Note: the PDK is modified. The flow below ran on ASAP7 with modified .lib files, in which the cells' delays, pin capacitances and power were randomly rescaled. The results are therefore not those of the original ASAP7. The other PDK files (.lef, .gds, wire RC) are unchanged.

`src/rtl/pipe_hazard_ctrl_pkg.sv`:
```
// Shared CPU package: opcode/funct constants, register-0 id,
// and the hazard controller FSM encoding and load-use helper.
package pipe_hazard_ctrl_pkg;

  localparam logic [5:0] OP_RTYPE = 6'h00;
  localparam logic [5:0] OP_BEQ   = 6'h04;
  localparam logic [5:0] OP_BNE   = 6'h05;
  localparam logic [5:0] OP_LW    = 6'h23;
  localparam logic [5:0] OP_SW    = 6'h2b;

  localparam logic [5:0] FN_MULT  = 6'h18;
  localparam logic [5:0] FN_MULTU = 6'h19;
  localparam logic [5:0] FN_DIV   = 6'h1a;
  localparam logic [5:0] FN_DIVU  = 6'h1b;

  localparam logic [4:0] REG_ZERO = 5'd0;

  typedef enum logic [1:0] {
    ST_RUN     = 2'd0,
    ST_MD_WAIT = 2'd1,
    ST_MD_DONE = 2'd2
  } hz_state_e;

  // Load in EX writes a register that ID reads; r0 never counts.
  function automatic logic load_use(
    input logic       ex_memread,
    input logic [4:0] ex_rt,
    input logic [4:0] id_rs,
    input logic [4:0] id_rt,
    input logic       id_uses_rt
  );
    return ex_memread && (ex_rt != REG_ZERO) &&
           ((ex_rt == id_rs) ||
            (id_uses_rt && (ex_rt == id_rt)));
  endfunction

endpackage

```
`src/rtl/pipe_perf_cnt.sv`:
```
// Saturating performance counter: increments on en_i, sticks at
// all-ones. Ports: clk_i, rst_i (async, low), en_i, cnt_o.
module pipe_perf_cnt #(
  parameter int CNT_W = 16
) (
  input  logic             clk_i,
  input  logic             rst_i,
  input  logic             en_i,
  output logic [CNT_W-1:0] cnt_o
);

  logic [CNT_W-1:0] cnt_q;
  logic [CNT_W-1:0] cnt_d;

  always_comb begin
    cnt_d = cnt_q;
    if (en_i && (cnt_q != {CNT_W{1'b1}}))
      cnt_d = cnt_q + 1'b1;
  end

  always_ff @(posedge clk_i or negedge rst_i) begin
    if (!rst_i) cnt_q <= '0;
    else        cnt_q <= cnt_d;
  end

  assign cnt_o = cnt_q;

endmodule

```
`src/rtl/pipe_hazard_ctrl.sv`:
```
// Pipeline hazard controller: load-use stall, branch flush and
// multicycle mult/div stall. Inputs: ID/EX hazard fields; outputs:
// PC/IF-ID/ID-EX controls, md start/wb, stall and flush counters.
module pipe_hazard_ctrl
  import pipe_hazard_ctrl_pkg::*;
#(
  parameter int MD_CYCLES = 8,
  parameter int CNT_W     = 16
) (
  input  logic             clk_i,
  input  logic             rst_i,
  input  logic [4:0]       id_rs_i,
  input  logic [4:0]       id_rt_i,
  input  logic             id_uses_rt_i,
  input  logic             id_md_i,
  input  logic             ex_memread_i,
  input  logic [4:0]       ex_rt_i,
  input  logic             ex_branch_taken_i,
  output logic             pc_write_o,
  output logic             ifid_write_o,
  output logic             ifid_flush_o,
  output logic             idex_bubble_o,
  output logic             md_start_o,
  output logic             md_wb_o,
  output logic [CNT_W-1:0] stall_cnt_o,
  output logic [CNT_W-1:0] flush_cnt_o
);

  localparam logic [7:0] MD_LOAD = 8'(MD_CYCLES - 1);

  hz_state_e  state_q, state_d;
  logic [7:0] md_cnt_q, md_cnt_d;

  logic lu;
  logic run_br, run_lu, run_md;
  logic stall_en, flush_en;

  assign lu = load_use(ex_memread_i, ex_rt_i, id_rs_i,
                       id_rt_i, id_uses_rt_i);

  // Priority in RUN: branch > load-use > mult/div.
  assign run_br = (state_q == ST_RUN) && ex_branch_taken_i;
  assign run_lu = (state_q == ST_RUN) && !ex_branch_taken_i
                  && lu;
  assign run_md = (state_q == ST_RUN) && !ex_branch_taken_i
                  && !lu && id_md_i;

  always_comb begin
    state_d  = state_q;
    md_cnt_d = md_cnt_q;
    unique case (state_q)
      ST_RUN: begin
        if (run_md) begin
          state_d  = ST_MD_WAIT;
          md_cnt_d = MD_LOAD;
        end
      end
      ST_MD_WAIT: begin
        md_cnt_d = md_cnt_q - 8'd1;
        if (md_cnt_q == 8'd1) state_d = ST_MD_DONE;
      end
      ST_MD_DONE: state_d = ST_RUN;
      default:    state_d = ST_RUN;
    endcase
  end

  always_ff @(posedge clk_i or negedge rst_i) begin
    if (!rst_i) begin
      state_q  <= ST_RUN;
      md_cnt_q <= '0;
    end else begin
      state_q  <= state_d;
      md_cnt_q <= md_cnt_d;
    end
  end

  always_comb begin
    pc_write_o    = 1'b1;
    ifid_write_o  = 1'b1;
    ifid_flush_o  = 1'b0;
    idex_bubble_o = 1'b0;
    md_start_o    = 1'b0;
    md_wb_o       = 1'b0;
    unique case (state_q)
      ST_RUN: begin
        if (run_br) begin
          ifid_flush_o  = 1'b1;
          idex_bubble_o = 1'b1;
        end else if (run_lu) begin
          pc_write_o    = 1'b0;
          ifid_write_o  = 1'b0;
          idex_bubble_o = 1'b1;
        end else if (run_md) begin
          pc_write_o    = 1'b0;
          ifid_write_o  = 1'b0;
          idex_bubble_o = 1'b1;
          md_start_o    = 1'b1;
        end
      end
      ST_MD_WAIT: begin
        pc_write_o    = 1'b0;
        ifid_write_o  = 1'b0;
        idex_bubble_o = 1'b1;
      end
      ST_MD_DONE: md_wb_o = 1'b1;
      default: ;
    endcase
    // Hold the pipe empty and frozen while reset is asserted.
    if (!rst_i) begin
      pc_write_o    = 1'b0;
      ifid_write_o  = 1'b0;
      ifid_flush_o  = 1'b1;
      idex_bubble_o = 1'b1;
      md_start_o    = 1'b0;
      md_wb_o       = 1'b0;
    end
  end

  assign stall_en = run_lu || run_md || (state_q == ST_MD_WAIT);
  assign flush_en = run_br;

  pipe_perf_cnt #(.CNT_W(CNT_W)) u_stall_cnt (
    .clk_i (clk_i),
    .rst_i (rst_i),
    .en_i  (stall_en),
    .cnt_o (stall_cnt_o)
  );

  pipe_perf_cnt #(.CNT_W(CNT_W)) u_flush_cnt (
    .clk_i (clk_i),
    .rst_i (rst_i),
    .en_i  (flush_en),
    .cnt_o (flush_cnt_o)
  );

endmodule

```
`config.mk`:
```
export PLATFORM = asap7
export DESIGN_NAME = pipe_hazard_ctrl
export DESIGN_NICKNAME = d
export VERILOG_FILES = /design/src/rtl/pipe_hazard_ctrl_pkg.sv /design/src/rtl/pipe_perf_cnt.sv /design/src/rtl/pipe_hazard_ctrl.sv
export SDC_FILE = /design/constraint.sdc
export NUM_CORES = 1
export LEC_CHECK = 0
export ABC_AREA = 1
export BC_NLDM_LIB_FILES = /design/modified/asap7sc7p5t_AO_RVT_FF_nldm_211120.lib /design/modified/asap7sc7p5t_INVBUF_RVT_FF_nldm_220122.lib /design/modified/asap7sc7p5t_OA_RVT_FF_nldm_211120.lib /design/modified/asap7sc7p5t_SIMPLE_RVT_FF_nldm_211120.lib /design/modified/asap7sc7p5t_SEQ_RVT_FF_nldm_220123.lib
export BUFFER_PORTS_ARGS = -buffer_cell BUFx2_ASAP7_75t_R
export CORE_ASPECT_RATIO = 1.4
export CORE_MARGIN = 1
export CORE_UTILIZATION = 50
export CORNER = BC
export DETAILED_ROUTE_END_ITERATION = 10
export GPL_TIMING_DRIVEN = 0
export PLACE_DENSITY_LB_ADDON = 0.08
export RECOVER_POWER = 100
export SLEW_MARGIN = 20
export SYNTH_ARGS = -nofsm -noshare
export SYNTH_HDL_FRONTEND = slang
export SYNTH_SLANG_ARGS = --single-unit
```
`constraint.sdc`:
```
# times in ps, capacitances in fF
create_clock -name clk_i -period 567 [get_ports clk_i]
set_clock_uncertainty 20 [all_clocks]
set_input_delay 56.7 -clock clk_i [delete_from_list [all_inputs] [get_ports clk_i]]
set_output_delay 56.7 -clock clk_i [all_outputs]
set_load 0.5 [all_outputs]
```
`asap7_excerpts/config.mk`:
```
# Excerpt of asap7/config.mk
# A value set with ?= is a default, which the design's own settings replace.
export DONT_USE_CELLS          = *x1p*_ASAP7* *xp*_ASAP7*
export DONT_USE_CELLS          += SDF* ICG*
export PLACE_DENSITY ?= 0.60
export MIN_ROUTING_LAYER       ?= M2
export MIN_CLK_ROUTING_LAYER   ?= M4
export MAX_ROUTING_LAYER       ?= M7
```
`asap7_excerpts/tech.lef`:
```
# Excerpt of asap7/lef/asap7_tech_1x_201209.lef
LAYER M2
  TYPE ROUTING ;
  DIRECTION HORIZONTAL ;
  WIDTH 0.018 ;
  PITCH 0.045 0.036 ;
END M2
LAYER M3
  TYPE ROUTING ;
  DIRECTION VERTICAL ;
  PITCH 0.036 ;
  WIDTH 0.018 ;
END M3
LAYER M4
  TYPE ROUTING ;
  DIRECTION HORIZONTAL ;
  PITCH 0.048 ;
  WIDTH 0.024 ;
END M4
LAYER M5
  TYPE ROUTING ;
  DIRECTION VERTICAL ;
  PITCH 0.048 ;
  WIDTH 0.024 ;
END M5
LAYER M6
  TYPE ROUTING ;
  DIRECTION HORIZONTAL ;
  PITCH 0.064 ;
  WIDTH 0.032 ;
END M6
LAYER M7
  TYPE ROUTING ;
  DIRECTION VERTICAL ;
  PITCH 0.064 ;
  WIDTH 0.032 ;
  TYPE ROUTING ;
  DIRECTION VERTICAL ;
END M7
# Excerpt of asap7/lef/asap7sc7p5t_28_R_1x_220121a.lef
SITE asap7sc7p5t
  CLASS CORE ;
  SIZE 0.054 BY 0.270 ;
END asap7sc7p5t
```
`asap7_excerpts/setRC.tcl`:
```
# Excerpt of asap7/setRC.tcl
# Resistance in kohm and capacitance in fF, per um of wire. Final timing uses extracted values instead.
set_layer_rc -layer M2 -resistance 4.62311E-02 -capacitance 1.84542E-01
set_layer_rc -layer M3 -resistance 3.63251E-02 -capacitance 1.53955E-01
set_layer_rc -layer M4 -resistance 2.03083E-02 -capacitance 1.89434E-01
set_layer_rc -layer M5 -resistance 1.93005E-02 -capacitance 1.71593E-01
set_layer_rc -layer M6 -resistance 1.18619E-02 -capacitance 1.76146E-01
set_layer_rc -layer M7 -resistance 1.25311E-02 -capacitance 1.47030E-01
set_wire_rc -signal -resistance 3.23151E-02 -capacitance 1.73323E-01
set_wire_rc -clock -resistance 5.13971E-02 -capacitance 1.44549E-01
```
`asap7_excerpts/modified/cells.lib`:
```
/* modified .lib: these are not the original PDK's values */
/* An excerpt, not the whole library; the values are the modified ones that the flow read. Cells:
   for some kinds of gate, the type with the most instances after synthesis of the first run. It
   also covers part of the worst setup path after synthesis of the first run. Delay tables are given
   for some arcs of that path, cut to the rows and columns near its slews and loads. Further tables
   are examples, with their first few index points only. All files have the units and conditions of
   the first. Everything else is left out. */
/* /design/modified/asap7sc7p5t_AO_RVT_FF_nldm_211120.lib (modified) */
library (asap7sc7p5t_AO_RVT_FF_nldm_211120) {
  delay_model : table_lookup;
  capacitive_load_unit (1,ff);
  leakage_power_unit : "1pW";
  time_unit : "1ps";
  voltage_unit : "1V";
  nom_voltage : 0.77;
  lu_table_template (delay_template_7x7_x1) {
    variable_1 : input_net_transition;
    variable_2 : total_output_net_capacitance;
  }
  cell (AO21x1_ASAP7_75t_R) {
    area : 0.08748;
    leakage_power () {
      value : 144.347;
    }
    pin (Y) {
      direction : output;
      function : "(A1 * A2) + (B)";
    }
    pin (A1) {
      direction : input;
      capacitance : 0.73781;
      rise_capacitance : 0.73781;
      fall_capacitance : 0.7278;
    }
    pin (A2) {
      direction : input;
      capacitance : 0.754666;
      rise_capacitance : 0.754666;
      fall_capacitance : 0.754461;
    }
    pin (B) {
      direction : input;
      capacitance : 0.755011;
      rise_capacitance : 0.745913;
      fall_capacitance : 0.755011;
    }
  }
  cell (AOI21x1_ASAP7_75t_R) {
    area : 0.11664;
    pin (Y) {
      direction : output;
      function : "(!A1 * !B) + (!A2 * !B)";
      timing () {
        related_pin : "A2";
        timing_sense : negative_unate;
        timing_type : combinational;
        cell_rise (delay_template_7x7_x1) {
          index_1 ("5, 10, 20");
          index_2 ("2.88, 5.76, 11.52");
          values ( \
            "16.818, 26.1765, 44.8484", \
            "18.3818, 27.7359, 46.4899", \
            "21.4565, 30.903, 49.6297" \
          );
        }
      }
    }
    pin (A1) {
      direction : input;
      capacitance : 1.47535;
      rise_capacitance : 1.4557;
      fall_capacitance : 1.47535;
    }
    pin (A2) {
      direction : input;
      capacitance : 1.29683;
      rise_capacitance : 1.29572;
      fall_capacitance : 1.29683;
    }
    pin (B) {
      direction : input;
      capacitance : 1.47753;
      rise_capacitance : 1.47753;
      fall_capacitance : 1.47456;
    }
  }
}
/* /design/modified/asap7sc7p5t_INVBUF_RVT_FF_nldm_220122.lib (modified) */
library (asap7sc7p5t_INVBUF_RVT_FF_nldm_211120) {
  lu_table_template (delay_template_7x7_x1) {
    variable_1 : input_net_transition;
    variable_2 : total_output_net_capacitance;
  }
  cell (BUFx2_ASAP7_75t_R) {
    area : 0.0729;
    leakage_power () {
      value : 161.78;
    }
    pin (Y) {
      direction : output;
      function : "A";
    }
    pin (A) {
      direction : input;
      capacitance : 0.675139;
      rise_capacitance : 0.675139;
      fall_capacitance : 0.674746;
    }
  }
  cell (BUFx3_ASAP7_75t_R) {
    area : 0.08748;
    pin (Y) {
      direction : output;
      function : "A";
      timing () {
        related_pin : "A";
        timing_sense : positive_unate;
        timing_type : combinational;
        cell_rise (delay_template_7x7_x1) {
          index_1 ("20, 40, 80, 160");
          index_2 ("5.76, 11.52");
          values ( \
            "22.6378, 28.4809", \
            "26.7072, 32.6528", \
            "32.0445, 38.0127", \
            "38.9126, 44.867" \
          );
        }
      }
    }
    pin (A) {
      direction : input;
      capacitance : 0.81141;
      rise_capacitance : 0.811238;
      fall_capacitance : 0.81141;
    }
  }
  cell (INVx1_ASAP7_75t_R) {
    area : 0.04374;
    leakage_power () {
      value : 50.8813;
    }
    pin (Y) {
      direction : output;
      function : "!A";
      timing () {
        related_pin : "A";
        timing_sense : negative_unate;
        timing_type : combinational;
        cell_rise (delay_template_7x7_x1) {
          index_1 ("5, 10");
          index_2 ("0.72, 1.44");
          values ( \
            "4.63325, 6.39499", \
            "5.95176, 7.89517" \
          );
        }
      }
    }
    pin (A) {
      direction : input;
      capacitance : 0.533298;
      rise_capacitance : 0.533269;
      fall_capacitance : 0.533298;
    }
  }
}
/* /design/modified/asap7sc7p5t_OA_RVT_FF_nldm_211120.lib (modified) */
library (asap7sc7p5t_OA_RVT_FF_nldm_211120) {
  lu_table_template (delay_template_7x7_x1) {
    variable_1 : input_net_transition;
    variable_2 : total_output_net_capacitance;
  }
  cell (OAI21x1_ASAP7_75t_R) {
    area : 0.11664;
    leakage_power () {
      value : 128.204;
    }
    pin (Y) {
      direction : output;
      function : "(!A1 * !A2) + (!B)";
      timing () {
        related_pin : "A2";
        timing_sense : negative_unate;
        timing_type : combinational;
        cell_fall (delay_template_7x7_x1) {
          index_1 ("10, 20");
          index_2 ("0.72, 1.44");
          values ( \
            "9.99664, 12.2445", \
            "11.8791, 14.419" \
          );
        }
      }
    }
    pin (A1) {
      direction : input;
      capacitance : 1.04094;
      rise_capacitance : 1.04094;
      fall_capacitance : 1.02893;
    }
    pin (A2) {
      direction : input;
      capacitance : 0.906293;
      rise_capacitance : 0.905192;
      fall_capacitance : 0.906293;
    }
    pin (B) {
      direction : input;
      capacitance : 1.15827;
      rise_capacitance : 1.15775;
      fall_capacitance : 1.15827;
    }
  }
}
/* /design/modified/asap7sc7p5t_SIMPLE_RVT_FF_nldm_211120.lib (modified) */
library (asap7sc7p5t_SIMPLE_RVT_FF_nldm_250407) {
  lu_table_template (delay_template_7x7) {
    variable_1 : input_net_transition;
    variable_2 : total_output_net_capacitance;
  }
  power_lut_template (power_template_7x7) {
    variable_1 : input_transition_time;
    variable_2 : total_output_net_capacitance;
  }
  cell (AND2x2_ASAP7_75t_R) {
    area : 0.08748;
    pin (Y) {
      direction : output;
      function : "(A * B)";
      timing () {
        related_pin : "A";
        timing_sense : positive_unate;
        timing_type : combinational;
        cell_rise (delay_template_7x7) {
          index_1 ("10, 20, 40, 80");
          index_2 ("1.44, 2.88");
          values ( \
            "20.7989, 24.1343", \
            "23.1215, 26.4746", \
            "26.4619, 29.8812", \
            "30.9689, 34.4989" \
          );
        }
      }
    }
    pin (A) {
      direction : input;
      capacitance : 0.554216;
      rise_capacitance : 0.554216;
      fall_capacitance : 0.543151;
    }
    pin (B) {
      direction : input;
      capacitance : 0.565471;
      rise_capacitance : 0.564616;
      fall_capacitance : 0.565471;
    }
  }
  cell (AND3x1_ASAP7_75t_R) {
    area : 0.08748;
    cell_leakage_power : 56.7444;
    leakage_power () {
      value : 56.7444;
    }
    pin (Y) {
      direction : output;
      function : "(A * B * C)";
    }
    pin (A) {
      direction : input;
      capacitance : 0.640256;
      rise_capacitance : 0.639374;
      fall_capacitance : 0.640256;
    }
    pin (B) {
      direction : input;
      capacitance : 0.600198;
      rise_capacitance : 0.600198;
      fall_capacitance : 0.58925;
    }
    pin (C) {
      direction : input;
      capacitance : 0.632509;
      rise_capacitance : 0.632509;
      fall_capacitance : 0.620808;
    }
  }
  cell (NAND2x1_ASAP7_75t_R) {
    area : 0.08748;
    cell_leakage_power : 84.7064;
    leakage_power () {
      value : 84.7064;
    }
    pin (Y) {
      direction : output;
      function : "(!A) + (!B)";
      timing () {
        related_pin : "A";
        timing_sense : negative_unate;
        timing_type : combinational;
        cell_rise (delay_template_7x7) {
          index_1 ("10, 20, 40, 80");
          index_2 ("0.72, 1.44");
          values ( \
            "10.897, 13.2335", \
            "14.2614, 17.0414", \
            "19.1313, 22.7042", \
            "26.2474, 30.934" \
          );
        }
      }
    }
    pin (A) {
      direction : input;
      capacitance : 1.26241;
      rise_capacitance : 1.26241;
      fall_capacitance : 1.22301;
    }
    pin (B) {
      direction : input;
      capacitance : 1.26424;
      rise_capacitance : 1.26236;
      fall_capacitance : 1.26424;
    }
  }
  cell (NOR2x1_ASAP7_75t_R) {
    area : 0.08748;
    cell_leakage_power : 50.9189;
    leakage_power () {
      value : 50.9189;
    }
    pin (Y) {
      direction : output;
      function : "(!A * !B)";
      timing () {
        related_pin : "A";
        timing_sense : negative_unate;
        timing_type : combinational;
        cell_fall (delay_template_7x7) {
          index_1 ("5, 10");
          index_2 ("2.88, 5.76");
          values ( \
            "14.0236, 21.7902", \
            "15.8017, 23.601" \
          );
        }
      }
      internal_power () {
        related_pin : "B";
        rise_power (power_template_7x7) {
          index_1 ("5, 10, 20");
          index_2 ("0.72, 1.44, 2.88");
          values ( \
            "0.541983, 0.554508, 0.564582", \
            "0.528057, 0.538444, 0.552133", \
            "0.525596, 0.530866, 0.539596" \
          );
        }
      }
    }
    pin (A) {
      direction : input;
      capacitance : 0.980496;
      rise_capacitance : 0.947475;
      fall_capacitance : 0.980496;
    }
    pin (B) {
      direction : input;
      capacitance : 0.993771;
      rise_capacitance : 0.993771;
      fall_capacitance : 0.992007;
    }
  }
  cell (OR4x1_ASAP7_75t_R) {
    area : 0.10206;
    cell_leakage_power : 108.581;
    leakage_power () {
      value : 108.581;
    }
    pin (Y) {
      direction : output;
      function : "(A) + (B) + (C) + (D)";
      timing () {
        related_pin : "A";
        timing_sense : positive_unate;
        timing_type : combinational;
        cell_rise (delay_template_7x7) {
          index_1 ("5, 10, 20");
          index_2 ("0.72, 1.44, 2.88");
          values ( \
            "12.385, 14.9422, 19.7379", \
            "14.1546, 16.7148, 21.5246", \
            "16.5939, 19.2052, 24.056" \
          );
        }
      }
    }
    pin (A) {
      direction : input;
      capacitance : 0.610945;
      rise_capacitance : 0.610945;
      fall_capacitance : 0.609503;
    }
    pin (B) {
      direction : input;
      capacitance : 0.57069;
      rise_capacitance : 0.559994;
      fall_capacitance : 0.57069;
    }
    pin (C) {
      direction : input;
      capacitance : 0.569471;
      rise_capacitance : 0.557689;
      fall_capacitance : 0.569471;
    }
    pin (D) {
      direction : input;
      capacitance : 0.586312;
      rise_capacitance : 0.573503;
      fall_capacitance : 0.586312;
    }
  }
  cell (TIEHIx1_ASAP7_75t_R) {
    area : 0.04374;
    cell_leakage_power : 0.942682;
    leakage_power () {
      value : 0.942682;
    }
    pin (H) {
      direction : output;
      function : "1";
    }
  }
  cell (XOR2x2_ASAP7_75t_R) {
    area : 0.16038;
    cell_leakage_power : 293.359;
    leakage_power () {
      value : 293.359;
    }
    pin (Y) {
      direction : output;
      function : "(A * !B) + (!A * B)";
      timing () {
        related_pin : "B";
        timing_sense : non_unate;
        timing_type : combinational;
        cell_rise (delay_template_7x7) {
          index_1 ("5, 10");
          index_2 ("1.44, 2.88, 5.76");
          values ( \
            "20.9055, 23.2096, 27.1523", \
            "22.345, 24.6557, 28.5885" \
          );
        }
      }
      internal_power () {
        related_pin : "B";
        rise_power (power_template_7x7) {
          index_1 ("5, 10");
          index_2 ("1.44, 2.88, 5.76");
          values ( \
            "1.43084, 1.44579, 1.47044", \
            "1.41729, 1.43526, 1.45477" \
          );
        }
      }
    }
    pin (A) {
      direction : input;
      capacitance : 1.09541;
      rise_capacitance : 1.01059;
      fall_capacitance : 1.09541;
    }
    pin (B) {
      direction : input;
      capacitance : 1.18991;
      rise_capacitance : 1.18991;
      fall_capacitance : 1.18272;
    }
  }
}
/* /design/modified/asap7sc7p5t_SEQ_RVT_FF_nldm_220123.lib (modified) */
library (asap7sc7p5t_SEQ_RVT_FF_nldm_220123) {
  lu_table_template (delay_template_7x7) {
    variable_1 : input_net_transition;
    variable_2 : total_output_net_capacitance;
  }
  power_lut_template (passive_power_template_7x1) {
    variable_1 : input_transition_time;
  }
  cell (DFFASRHQNx1_ASAP7_75t_R) {
    area : 0.37908;
    leakage_power () {
      value : 268.846;
    }
    pin (QN) {
      direction : output;
      function : "IQN";
      timing () {
        related_pin : "CLK";
        timing_sense : non_unate;
        timing_type : rising_edge;
        cell_rise (delay_template_7x7) {
          index_1 ("5, 10");
          index_2 ("0.72, 1.44");
          values ( \
            "55.4158, 60.7137", \
            "57.6885, 63.0015" \
          );
        }
      }
    }
    pin (CLK) {
      direction : input;
      capacitance : 0.483026;
      rise_capacitance : 0.483026;
      fall_capacitance : 0.48284;
      internal_power () {
        when : "(!D * !RESETN * !SETN * !QN)";
        rise_power (passive_power_template_7x1) {
          index_1 ("5, 10, 20");
          values ( \
            "0.40809, 0.402185, 0.396466" \
          );
        }
      }
    }
    pin (D) {
      direction : input;
      capacitance : 0.598492;
      rise_capacitance : 0.598492;
      fall_capacitance : 0.595691;
    }
    pin (RESETN) {
      direction : input;
      capacitance : 0.770793;
      rise_capacitance : 0.770793;
      fall_capacitance : 0.768291;
    }
    pin (SETN) {
      direction : input;
      capacitance : 1.11788;
      rise_capacitance : 1.11563;
      fall_capacitance : 1.11788;
    }
    ff (IQN,IQNN) {
      clear : "!SETN";
      clocked_on : "CLK";
      next_state : "!D";
      preset : "!RESETN";
    }
  }
}
```
The following results are with the modified .lib, not the original.
; Use of the excerpt's cells after synthesis of the first run
[synth_cell_usage]
columns = cell, count, total_area_um2
row1 = NOR2x1, 52, 4.549
row2 = INVx1, 49, 2.143
row3 = DFFASRHQNx1, 42, 15.921
row4 = XOR2x2, 38, 6.094
row5 = NAND2x1, 34, 2.974
row6 = OAI21x1, 16, 1.866
row7 = AND3x1, 11, 0.962
row8 = AO21x1, 8, 0.700
row9 = AND2x2, 7, 0.612
row10 = BUFx2, 3, 0.219
row11 = AOI21x1, 2, 0.233
row12 = OR4x1, 1, 0.102
row13 = BUFx3, 1, 0.087
row14 = TIEHIx1, 1, 0.044
row15 = other types (15), 56, 8.413
row16 = all cells, 321, 44.921

; Slew, load and delay along the worst setup path after synthesis of the first run
; No wires, ideal clock.
[synth_launch]
path_type = in2out
port_arrival_ps = 56.7
[synth_arcs]
columns = cell, pins, edges, in_slew_ps, fanout, load_fF, cell_delay_ps, out_arrival_ps
row1 = XOR2x2, B->Y, fall->rise, 0.0, 1, 0.95, 18.7, 75.4
row2 = NOR2x1, A->Y, rise->fall, 6.7, 2, 2.89, 14.6, 90.0
row3 = NAND2x1, A->Y, fall->rise, 21.3, 1, 0.99, 15.7, 105.7
row4 = NOR2x1, B->Y, rise->fall, 16.8, 2, 1.90, 13.7, 119.4
row5 = NOR2x1, B->Y, fall->rise, 16.3, 1, 0.91, 10.5, 129.9
row6 = OAI21x1, A2->Y, rise->fall, 13.4, 1, 1.30, 12.5, 142.4
row7 = AOI21x1, A2->Y, fall->rise, 17.5, 6, 6.44, 32.3, 174.7
row8 = BUFx3, A->Y, rise->rise, 64.5, 10, 11.02, 35.4, 210.1
row9 = AND2x2, A->Y, rise->rise, 28.8, 2, 1.18, 24.0, 234.1
row10 = BUFx2, A->Y, rise->rise, 10.8, 1, 0.50, 14.5, 248.6
[synth_path_end]
arrival_time_ps = 248.6
required_ps = 490.3
setup_slack_ps = 241.7

The following results are with the modified .lib, not the original.
==> results of run 1 <==
-- through the flow --
stage,utilization,total power [W],instances,area (sq um)
2_1_floorplan,-,0.000521,362,46.7
3_3_place_gp,0.607,0.000578,502,53.3
3_5_place_dp,0.607,0.000581,502,53.3
4_1_cts,0.615,0.000632,510,54.0
5_1_grt,0.605,0.000648,510,53.1
6_report,0.605,0.000621,510,53.1
-- worst register-to-register path, stage by stage (launching register included) --
cell	delay, ps
DFFASRHQNx1	82
NOR2x2	26
NAND3x2	21
NOR3x1	48
NAND3x2	30
NOR2x1	18
NAND2x1	53
INVx1	34
NOR2x1	45
XOR2x2	32
-- how the worst min path moves through the flow --
stage,startpoint,endpoint,cells past startpoint
2_1_floorplan,rst_i,md_cnt_q[0],0
6_report,rst_i,u_stall_cnt.cnt_o[13],1
4_1_cts,rst_i,u_stall_cnt.cnt_o[13],1
3_3_place_gp,u_stall_cnt.cnt_o[14],u_stall_cnt.cnt_o[14],1
3_5_place_dp,u_stall_cnt.cnt_o[14],u_stall_cnt.cnt_o[14],1
5_1_grt,rst_i,u_stall_cnt.cnt_o[13],1
-- cell usage in the layout, fill, tap and decap left out, types with 11 or more instances in the layout --
cell type,netlist,final
NOR2x1,52,56
OAI21x1,16,16
XOR2x2,38,38
NOR3x1,15,17
TIEHIx1,1,42
DFFASRHQNx1,42,42
INVx1,49,57
NAND2x1,34,35
BUFx2,3,63
AND3x1,11,11
-- final cells by class --
cell class,count,area share
inverter,55,0.0453
tie,42,0.0346
timing repair buffer,58,0.0796
multi-input combinational,218,0.476
sequential,42,0.300
clock buffer,5,0.00960
tap,82,0.0450
clock inverter,3,0.00329
buffer,5,0.00686
-- metal layers --
layer	global-route usage	routed length [microns]	vias up
M7	0	0	-
M6	0	0	0
M5	0.0217	23	0
M4	0.0283	62	27
M3	0.158	384	111
M2	0.149	263	1484
M1	-	-	1158
-- power by group --
group          switching, W  internal [W]
registers         0.0000452      0.000202
logic              0.000168      0.000154
clock network     0.0000365     0.0000154
-- state kept, by name (all words and copies together) (netlist names) --
register / count
state_q: 2
u_stall_cnt.cnt_o: 16
u_flush_cnt.cnt_o: 16
md_cnt_q: 8
-- logic make-up (layout without fill, tap and decap cells) --
logic type                Yosys count  after routing  share of synthesized area
other                               1             42                   0.000974
DFF                                42             42                      0.354
and+or+nand+nor                   147            147                      0.355
buffers and inverters              60            126                     0.0691
xor gates and xnor gates           40             40                      0.143
AOI/OAI and AO/OA                  31             31                     0.0776
==> run summary, run 1 <==
In the post-synthesis netlist, the cell with the most instances is NOR2x1. Across the whole layout, storage elements account for 15.9 sq um. The upper clock frequency limit was 2340 MHz; the max-slew violation total from the final report was 0. The post-layout worst setup margin is 140 ps, and the proportion of netlist area held by the largest area contributor is 0.354. The run gives 321 as the cell count after synthesis.

Number of vias per cell after detailed routing: 5.45. The logic depth of the worst setup path including buffers works out to 9. Count of buffers inserted at the top-level ports: 58. The kind of cell with the highest combined delay along the critical path is simple AND/OR/NAND/NOR gates. The worst-case IR drop observed on VDD is 3.08 mV. The initial core utilization is 0.511. The setup path with the least slack is of type reg -> reg. The tools report the root buffer cell as BUFx4. The total congestion overflow was 0. Following the worst setup path forward leads to its endpoint at u_stall_cnt.cnt_o[0]. Pin placement for this block handled 59 I/O pins. TritonCTS built the clock tree.

The worst setup path startpoint is u_stall_cnt.cnt_o[1]. The number of buffers on the longest clock path is 2, and the via count of the first global-routing pass is 2,869. For the footprint of the multi-input gates, the log shows 25.3 sq um. Relative to the synthesized area, the layout overhead comes to 18.3%. In this run the vertical extent of the chip is 13.2 microns. The first global-routing pass estimated 1280 microns of wire. After clock tree synthesis, the clock-pin slew on the worst setup and hold paths is 20 ps. The buffering stage count on the worst path with inverters included is 1, and the width of the die is 10.0 microns. At the end of routability-driven placement, the weighted congestion stood at 0.531. The cell accounting for the most synthesized area is DFFASRHQNx1. The pin slew with the least headroom to its limit was 170 ps; the number of diodes was 0. Ranked by instance count, the synthesized netlist is headed by 52 x NOR2x1, 49 x INVx1, 42 x DFFASRHQNx1.

In this run the register-to-register setup slack is 140 ps. The remaining antenna violation count after routing was 0; the highest fanout seen on the critical path was 8. The type of the tightest min-delay check is in -> async.

Walking the worst path, the cells encountered are NOR2x2, NAND3x2, NOR3x1, NAND3x2, NOR2x1, NAND2x1, INVx1, NOR2x1, XOR2x2. The overall global routing resource usage was 0.0734. The tools report the category of the worst setup path launch point as a register. The worst path arrival time was 437 ps; the number of synthesized register bits was 42.

Ranked by total cell area, the synthesized netlist is headed by DFFASRHQNx1 35%, XOR2x2 14%, NOR2x1 10%. The later pin in the worst-skew pair is clocked with a latency of 48 ps. The worst setup path is captured at a register.

The logs give 42 for the CTS sink count and 0 for the total of cells resized after clock tree synthesis. The H-tree was split into 2 levels. The run gives 132 sq um as the die area.

The mean routed wirelength per cell is 1.44 microns. The layout has 497 filler cells. For the count of warnings emitted by yosys, the log shows 1. The run finished with clean final reports.

The post-detailed-routing wire length was 733 microns. The final cycle utilization of the critical path works out to 0.753. The run gives 577 ps as the endpoint required time on the critical path.

The post-CTS setup repair buffer count is 0. Among all flip-flop cells after synthesis, the most frequent one is DFFASRHQNx1. The post-route minimum period was 427 ps; the maximum number of pins on one net before global-route repair was 49.

The cell count of the worst reg-to-reg path was 9. The combined area of all synthesized cells was 44.9 sq um; the number of optimization iterations in the first detailed-route pass was 4. A synthesized cell averages 0.140 sq um.

The detailed-placement wirelength estimate is 568 microns, and the count of unresolved DRC violations after routing is 0. In this run the critical register-to-register path is launched from u_stall_cnt.cnt_o[1]. For the post-placement setup slack, the log shows 193 ps. The share of final-layout standard cells stronger than drive strength 1 works out to 0.283. The logs give 0 for the hold buffer count at CTS and 2,780 for the number of vias after detailed routing.

The logs give 448 for the net total in the final layout and 0.354 for the sequential-to-total area share from yosys stat. The first routing iteration left 35 violations. The worst-case hold slack was 3.66 ps; the reported leakage power was 41.4 nW. The master of the slowest instance on the critical path is DFFASRHQNx1. In this run the standard cell core region covers 87.9 sq um. The tools report the number of setup violations in the final report as 0. The run gives 41 as the number of cell rows.

The total power divided by cell area was 11,700 nW/um^2. The count of endpoints failing hold in the final timing report came out at 0. The destination of the worst register-to-register timing path is u_stall_cnt.cnt_o[0].

The clock buffer count from CTS came out at 5. The largest stage delay on the critical path works out to 82 ps. The tools report the headroom to the max-slew limit as 0.469.

The synthesized netlist contains 29 unique library cells. Setup repair after global routing left no endpoint under its margin. The proportion of synthesized flip-flops having asynchronous set or reset works out to 1.00. The tool flagged a number of max-cap violations equal to 0. The tools report the final sum of negative setup slack as 0 ps.
Note: power is estimated with default switching activity, not from simulation.
==> run 2, diff against run 1 <==
- clock period: 567 -> 415 ps (I/O delays scaled with it)
The following results are with the modified .lib, not the original.
==> run 2 against run 1 <==
Compared with the run above: sequential cell count unchanged; sequential share of layout area decreased by 0.14 points; count of clock-buffer cells in the layout unchanged.
==> run summary, run 2 (synthesized netlist as in run 1, its figures left out) <==
The run gives 0.000848 W (was 0.000621 W) as the power consumption. Number of buffers on the longest clock path: 2 (unchanged). Worst flop-to-flop path startpoint: u_stall_cnt.cnt_o[1] (unchanged).

The core region area is 87.9 sq um (unchanged). The count of endpoints failing hold in the final timing report was 0 (unchanged); the post-layout worst setup margin was 24.6 ps (was 140 ps). The tools report the destination of the worst register-to-register timing path as u_stall_cnt.cnt_o[9] (was u_stall_cnt.cnt_o[0]).

The tools report the kind of end point of the critical path as a primary output (was a register). The layer with the highest usage was M3 (unchanged). The vertical die dimension was 13.2 microns (unchanged). The overall global routing resource usage was 0.0734 (unchanged); the max-slew violation total from the final report was 0 (unchanged). Commonest cells after routing, fill and taps aside: 64 x BUFx2, 56 x INVx1, 54 x NOR2x1 (was 63 x BUFx2, 57 x INVx1, 56 x NOR2x1). Crit path cell chain: NOR2x1, AOI21x1, BUFx2, AND2x2, BUFx2, BUFx2 (was NOR2x2, NAND3x2, NOR3x1, NAND3x2, NOR2x1, NAND2x1, INVx1, NOR2x1, XOR2x2).

The maximum number of pins on one net before global-route repair came out at 49 (unchanged). The weighted congestion reported at the end of routability-driven placement is 0.531 (unchanged). The logs give 29 ps (was 140 ps) for the register-to-register setup slack and 0 ps (unchanged) for the final sum of negative setup slack. The count of fill cells added during filler insertion was 496 (was 497); the count of buffers inserted at the top-level ports was 58 (unchanged). The number of max-cap violations is 0 (unchanged). Remaining antenna violation count after routing: 0 (unchanged). The logs give 354 ps (was 577 ps) for the endpoint required time on the critical path and 1280 microns (unchanged) for the global-route wire length before repair. The worst path arrival time is 329 ps (was 437 ps). The total power divided by cell area is 15,900 nW/um^2 (was 11,700 nW/um^2), and the count of unresolved DRC violations after routing is 0 (unchanged).

The number of vias after detailed routing came out at 2,801 (was 2,780). Number of vias per cell after detailed routing: 5.48 (was 5.45). The cell count of the worst reg-to-reg path was 10 (was 9). Largest voltage drop on the vdd net: 4.14 mV (was 3.08 mV).

The mean routed wirelength per cell works out to 1.44 microns (about the same). The post-route minimum period was 390 ps. The root buffer cell is BUFx4 (unchanged). Detailed-placement wirelength estimate: 568 microns (unchanged).

The highest fanout seen on the critical path is 10 (was 8), and the reported leakage power is 41.6 nW (was 41.4 nW). The count of placed standard cells in the final layout, fillers left out came out at 511 (was 510). Setup repair after global routing left no endpoint under its margin.

Number of cell rows: 41 (unchanged). The flow ran to the end, and the final reports show no timing, DRC or antenna violations. The total placed cells including tap cells was 502 (unchanged); the number of setup violations in the final report was 0 (unchanged).

Clock input transition at the sequential cells of the worst setup and hold paths: 20 ps (about the same). The global-route M4 utilization came out at 0.0283 (unchanged). For the post-placement setup slack, the log shows 69.8 ps (was 193 ps). The pin slew with the least headroom to its limit is 170 ps (about the same), and the initial core utilization is 0.511 (unchanged).

TritonCTS built the clock tree. The headroom to the max-slew limit is 0.469 (about the same), and the width of the die is 10.0 microns (unchanged). The logs give 41 (was 35) for the count of routing violations after the opening detailed-route iteration and 449 (was 448) for the net total in the final layout. CTS sink count: 42 (unchanged).

The largest stage delay on the critical path was 80 ps (was 82 ps); the clock insertion delay at the later pin of the skew report was 48 ps (about the same). The depth of the CTS H-tree came out at 2 (unchanged). Derived from the worst setup path, the maximum achievable clock frequency is 2560 MHz. The most common library cell in the layout ignoring fill and taps is BUFx2 (unchanged). Post-CTS setup repair buffer count: 0 (unchanged).

The number of diodes came out at 0 (unchanged). The total congestion overflow is 0 (unchanged), and the via count of the first global-routing pass is 2,869 (unchanged). The master of the slowest instance on the critical path is DFFASRHQNx1 (unchanged). The growth of design area from synthesis to finish was 18.8% (was 18.3%).

For the number of optimization iterations in the first detailed-route pass, the log shows 4 (unchanged). The share of final-layout standard cells stronger than drive strength 1 came out at 0.291 (was 0.283). The M2 routing resource usage after global routing is 0.149 (unchanged), and the number of top-level pins is 59 (unchanged). The most common cell type on the critical path is BUFx2. For the post-detailed-routing wire length, the log shows 735 microns (was 733 microns). The final cycle utilization of the critical path works out to 0.941. The type of the tightest min-delay check is in -> async (unchanged).

The category of the worst setup path launch point is a register (unchanged). The die area was 132 sq um (unchanged); the global routing usage on M3 was 0.158 (unchanged). For the clock buffer count from CTS, the log shows 5 (unchanged).

Start-to-end type of the worst setup path: reg -> out (was reg -> reg).
## run 2: cell types whose count changed in the layout (fill, tap and decap cells not counted), sizes merged
cell,delta
BUF,+1
## run 2: power breakdown
part	switching, W	leakage [nW]	internal [W]
logic	0.000229	33.9	0.000210
registers	0.0000625	6.84	0.000275
clock network	0.0000500	0.860	0.0000211
## run 2: cell type report
class / count / area [sq um] / area share
multi-input combinational: 218 / 25.4 / 0.476
inverter: 55 / 2.46 / 0.0462
clock inverter: 3 / 0.175 / 0.00328
buffer: 5 / 0.365 / 0.00683
timing repair buffer: 59 / 4.30 / 0.0806
clock buffer: 5 / 0.510 / 0.00956
sequential: 42 / 15.9 / 0.298
tap: 82 / 2.39 / 0.0448
tie: 42 / 1.84 / 0.0344
## run 2: repair_timing
item | CTS | global route
setup endpoints to repair | 0 | 0
resized for setup | 0 | 0
hold buffers | 1 | 0
endpoints found under the hold margin | 42 | 0
## run 2: metrics by stage
stage	hold WS (ps)	util	area, sq um
floorplan	-3.86	-	46.7
global placement	39.2	0.607	53.3
detailed placement	40.3	0.607	53.3
CTS	4.15	0.616	54.1
global route	3.73	0.607	53.4
finish	1.74	0.607	53.4
## run 2: how the worst max path moves through the flow
stage	startpoint	to	slack, ps	cells past startpoint
6_report	state_q[0]	pc_write_o	25	6
5_1_grt	u_stall_cnt.cnt_o[1]	u_stall_cnt.cnt_o[10]	9	10
4_1_cts	state_q[0]	pc_write_o	32	6
3_5_place_dp	u_stall_cnt.cnt_o[1]	u_stall_cnt.cnt_o[13]	70	10
3_3_place_gp	u_stall_cnt.cnt_o[1]	u_stall_cnt.cnt_o[0]	69	9
2_1_floorplan	u_stall_cnt.cnt_o[1]	u_stall_cnt.cnt_o[0]	93	9
## run 2: critical path: cells and delay by family (launching register included)
kind                   cells  cell delay, ps
AND/OR/NAND/NOR            2              71
AO/OA/AOI/OAI              1              51
buffers and inverters      3              74
flip-flops                 1              80
## run 2: layer usage
layer | routed length (microns) | vias to the layer above
M4 | 62 | 27
M7 | 0 | -
M3 | 385 | 120
M5 | 23 | 0
M1 | - | 1161
M2 | 263 | 1493
M6 | 0 | 0
==> run 3, diff against run 2 <==
- CORE_MARGIN: 1 -> 1.5
The following results are with the modified .lib, not the original.
==> run 3 against run 2 <==
Compared with the run above: the flow now finishes with violations (hold timing); final area increased by 0.27%; non-clock buffer count unchanged; total power up 1.2%; sequential power is essentially flat; via count rose by 4.8%; sequential share of layout area fell by 0.081 points; setup slack got worse by 0.68 ps; largest cell class unchanged; highest routed layer unchanged.
==> run summary, run 3 (synthesized netlist as in run 1, its figures left out) <==
The number of buffers on the longest clock path is 2 (unchanged), and the overall global routing resource usage is 0.0644 (was 0.0734). The worst path arrival time is 415 ps (was 329 ps), and the number of top-level pins is 59 (unchanged). The growth of design area from synthesis to finish was 19.1% (was 18.8%); the total power divided by cell area was 16,000 nW/um^2 (was 15,900 nW/um^2). The tools report the root buffer cell as BUFx4 (unchanged). The number of vias per cell after detailed routing was 5.74 (was 5.48). The final sum of negative setup slack was 0 ps (unchanged). The run finished, with violations left.

The start-to-end type of the worst setup path was reg -> reg (was reg -> out). Count of endpoints failing hold in the final timing report: 2 (was 0). The mean routed wirelength per cell works out to 1.55 microns (was 1.44 microns). The M3 routed wirelength came out at 408 microns (was 385 microns). The max-slew violation total from the final report was 0 (unchanged); the number of vias after detailed routing was 2,935 (was 2,801). Commonest cells after routing, fill and taps aside: 63 x BUFx2, 55 x NOR2x1, 54 x INVx1 (was 64 x BUFx2, 56 x INVx1, 54 x NOR2x1).

The count of routing violations after the opening detailed-route iteration was 26 (was 41). The logs give 0 (unchanged) for the count of unresolved DRC violations after routing and 49 ps (was 48 ps) for the clock insertion delay at the later pin of the skew report. The run gives 2 (unchanged) as the depth of the CTS H-tree. The weighted congestion reported at the end of routability-driven placement was 0.526 (was 0.531). The most common library cell in the layout ignoring fill and taps is BUFx2 (unchanged). The tools report the relative contribution of the clock network to total power as 0.088 (was 0.084). The master of the slowest instance on the critical path was DFFASRHQNx1 (unchanged).

The global-route wire length before repair is 1320 microns (was 1280 microns). The pin slew with the least headroom to its limit was 174 ps (was 170 ps). The run gives 0.000351 W (was 0.000342 W) as the switching power summed over all nets.

The run gives 69.7 ps (was 69.8 ps) as the post-placement setup slack. The initial core utilization is 0.508 (was 0.511), and the number of max-cap violations is 0 (unchanged). The run gives 0.000508 W (was 0.000506 W) as the cell-internal power. For the register-to-register setup slack, the log shows 24 ps (was 29 ps). The switching share of total power came out at 0.409 (was 0.403). For the maximum number of pins on one net before global-route repair, the log shows 49 (unchanged). The highest fanout seen on the critical path came out at 10 (unchanged). The tools report the die area as 156 sq um (was 132 sq um).

The post-route minimum period works out to 391 ps (was 390 ps). The CTS sink count came out at 42 (unchanged). Endpoint required time on the critical path: 439 ps (was 354 ps). Sequential power share: 0.392 (was 0.398). The run gives 794 microns (was 735 microns) as the post-detailed-routing wire length. Wire length on M4: 73 microns (was 62 microns). The largest stage delay on the critical path came out at 76 ps (was 80 ps). The tools report the number of diodes as 0 (unchanged). The post-layout worst setup margin was 23.9 ps (was 24.6 ps); the worst-case hold slack was -1.37 ps (was 1.74 ps). The reported leakage power is 41.9 nW (was 41.6 nW). TritonCTS built the clock tree.

The number of optimization iterations in the first detailed-route pass was 2 (was 4); the total congestion overflow was 0 (unchanged). The final cycle utilization of the critical path works out to 0.942 (was 0.941). The clock input transition at the sequential cells of the worst setup and hold paths works out to 21 ps (was 20 ps). The upper clock frequency limit was 2560 MHz (about the same).

Clock buffer count from CTS: 5 (unchanged). The largest voltage drop on the vdd net was 4.52 mV (was 4.14 mV); the share of final-layout standard cells stronger than drive strength 1 was 0.296 (was 0.291). The remaining antenna violation count after routing is 0 (unchanged).

The net total in the final layout came out at 449 (unchanged). Type of the tightest min-delay check: in -> async (unchanged). The final reports fail on hold timing. Proportion of power drawn by combinational gates: 0.520 (was 0.518). The post-CTS setup repair buffer count was 0 (unchanged); the detailed-routing wirelength on M2 was 288 microns (was 263 microns).

Category of the worst setup path launch point: a register (unchanged). For the number of setup violations in the final report, the log shows 0 (unchanged). The cell type group with the largest total delay on the critical path is simple AND/OR/NAND/NOR gates (was flip-flops).

Crit path cell chain: NOR2x1, NAND3x2, NOR3x2, NAND3x2, NOR2x2, NAND2x1, INVx5, BUFx2, OAI21x1, NAND2x1 (was NOR2x1, AOI21x1, BUFx2, AND2x2, BUFx2, BUFx2). For the core region area, the log shows 88.5 sq um (was 87.9 sq um). The tools report the headroom to the max-slew limit as 0.456 (was 0.469). The run gives 41 (unchanged) as the number of cell rows.

The kind of end point of the critical path is a register (was a primary output). Buffering stage count on the worst path with inverters included: 2 (was 3). The count of buffers inserted at the top-level ports was 58 (unchanged). The detailed-placement wirelength estimate was 614 microns (was 568 microns); the vertical die dimension was 14.2 microns (was 13.2 microns).

The run gives 2,865 (was 2,869) as the via count of the first global-routing pass. Setup repair after global routing left no endpoint under its margin. The width of the die works out to 11.0 microns (was 10.0 microns).
run 3: changes by cell type in the layout (fill, tap and decap cells not counted):
cell | before | now
NOR2x2 | 3 | 2
INVx4 | 1 | 2
BUFx3 | 0 | 1
NOR2x1 | 54 | 55
BUFx2 | 64 | 63
INVx1 | 56 | 54
NAND3x2 | 1 | 2
NAND3x1 | 11 | 10
INVx2 | 0 | 1
run 3: final timing paths:
kind,start,depth (start not counted),end
max in group asynchronous,rst_i,2,u_flush_cnt.cnt_o[7]
min in group clk_i,id_md_i,5,md_cnt_q[6]
worst max-delay path,u_stall_cnt.cnt_o[1],10,u_stall_cnt.cnt_o[10]
worst min register to register,u_stall_cnt.cnt_o[14],1,u_stall_cnt.cnt_o[14]
worst min-delay path,rst_i,2,u_stall_cnt.cnt_o[13]
worst max register to register,u_stall_cnt.cnt_o[1],10,u_stall_cnt.cnt_o[10]
run 3: area by class of cell:
class                   instances  area [sq um]
clock buffers                   5         0.510
well taps                      82          2.39
multi-input cells             218          25.5
tie cells                      42          1.84
inverters                      55          2.46
clock inverters                 3         0.233
repair buffers                 59          4.30
plain buffers                   5         0.379
fillers                       525          34.9
flip-flops and latches         42          15.9
run 3: metrics by stage:
| step | util | power, W | hold slack [ps] | cell area (sq um) | instances |
|---|---|---|---|---|---|
| after floorplan | - | 0.000712 | -3.86 | 46.7 | 362 |
| after global placement | 0.603 | 0.000791 | 39.0 | 53.3 | 502 |
| after detailed placement | 0.603 | 0.000797 | 39.8 | 53.3 | 502 |
| after CTS | 0.612 | 0.000871 | 2.44 | 54.2 | 511 |
| after global routing | 0.605 | 0.000894 | 2.41 | 53.5 | 511 |
| final | 0.605 | 0.000858 | -1.37 | 53.5 | 511 |
run 3: power groups by stage:
stage          Clock [W]  Sequential, W  Combinational (W)
2_1_floorplan          0       0.000338           0.000373
3_3_place_gp           0       0.000344           0.000447
3_5_place_dp           0       0.000346           0.000451
4_1_cts        0.0000774       0.000340           0.000454
5_1_grt        0.0000816       0.000341           0.000471
6_report       0.0000759       0.000336           0.000446
run 3: what timing repair did:
item	in CTS	in global routing
endpoints found under the hold margin	42	0
resized for setup	0	0
hold buffers	1	0
run 3: layer usage:
| metal | part of all wire | up-vias | global-route usage |
|---|---|---|---|
| M2 | 0.36 | 1618 | 0.125 |
| M7 | 0 | - | 0 |
| M3 | 0.51 | 125 | 0.139 |
| M6 | 0 | 0 | 0 |
| M1 | - | 1159 | - |
| M5 | 0.030 | 0 | 0.0187 |
| M4 | 0.092 | 33 | 0.0308 |
run 3: worst register-to-register path, stage by stage, from the launching register on:
cell         delay, ps
DFFASRHQNx1         76
NOR2x1              34
NAND3x2             28
NOR3x2              33
NAND3x2             28
NOR2x2              13
NAND2x1             56
INVx5               21
BUFx2               38
OAI21x1             31
NAND2x1             10
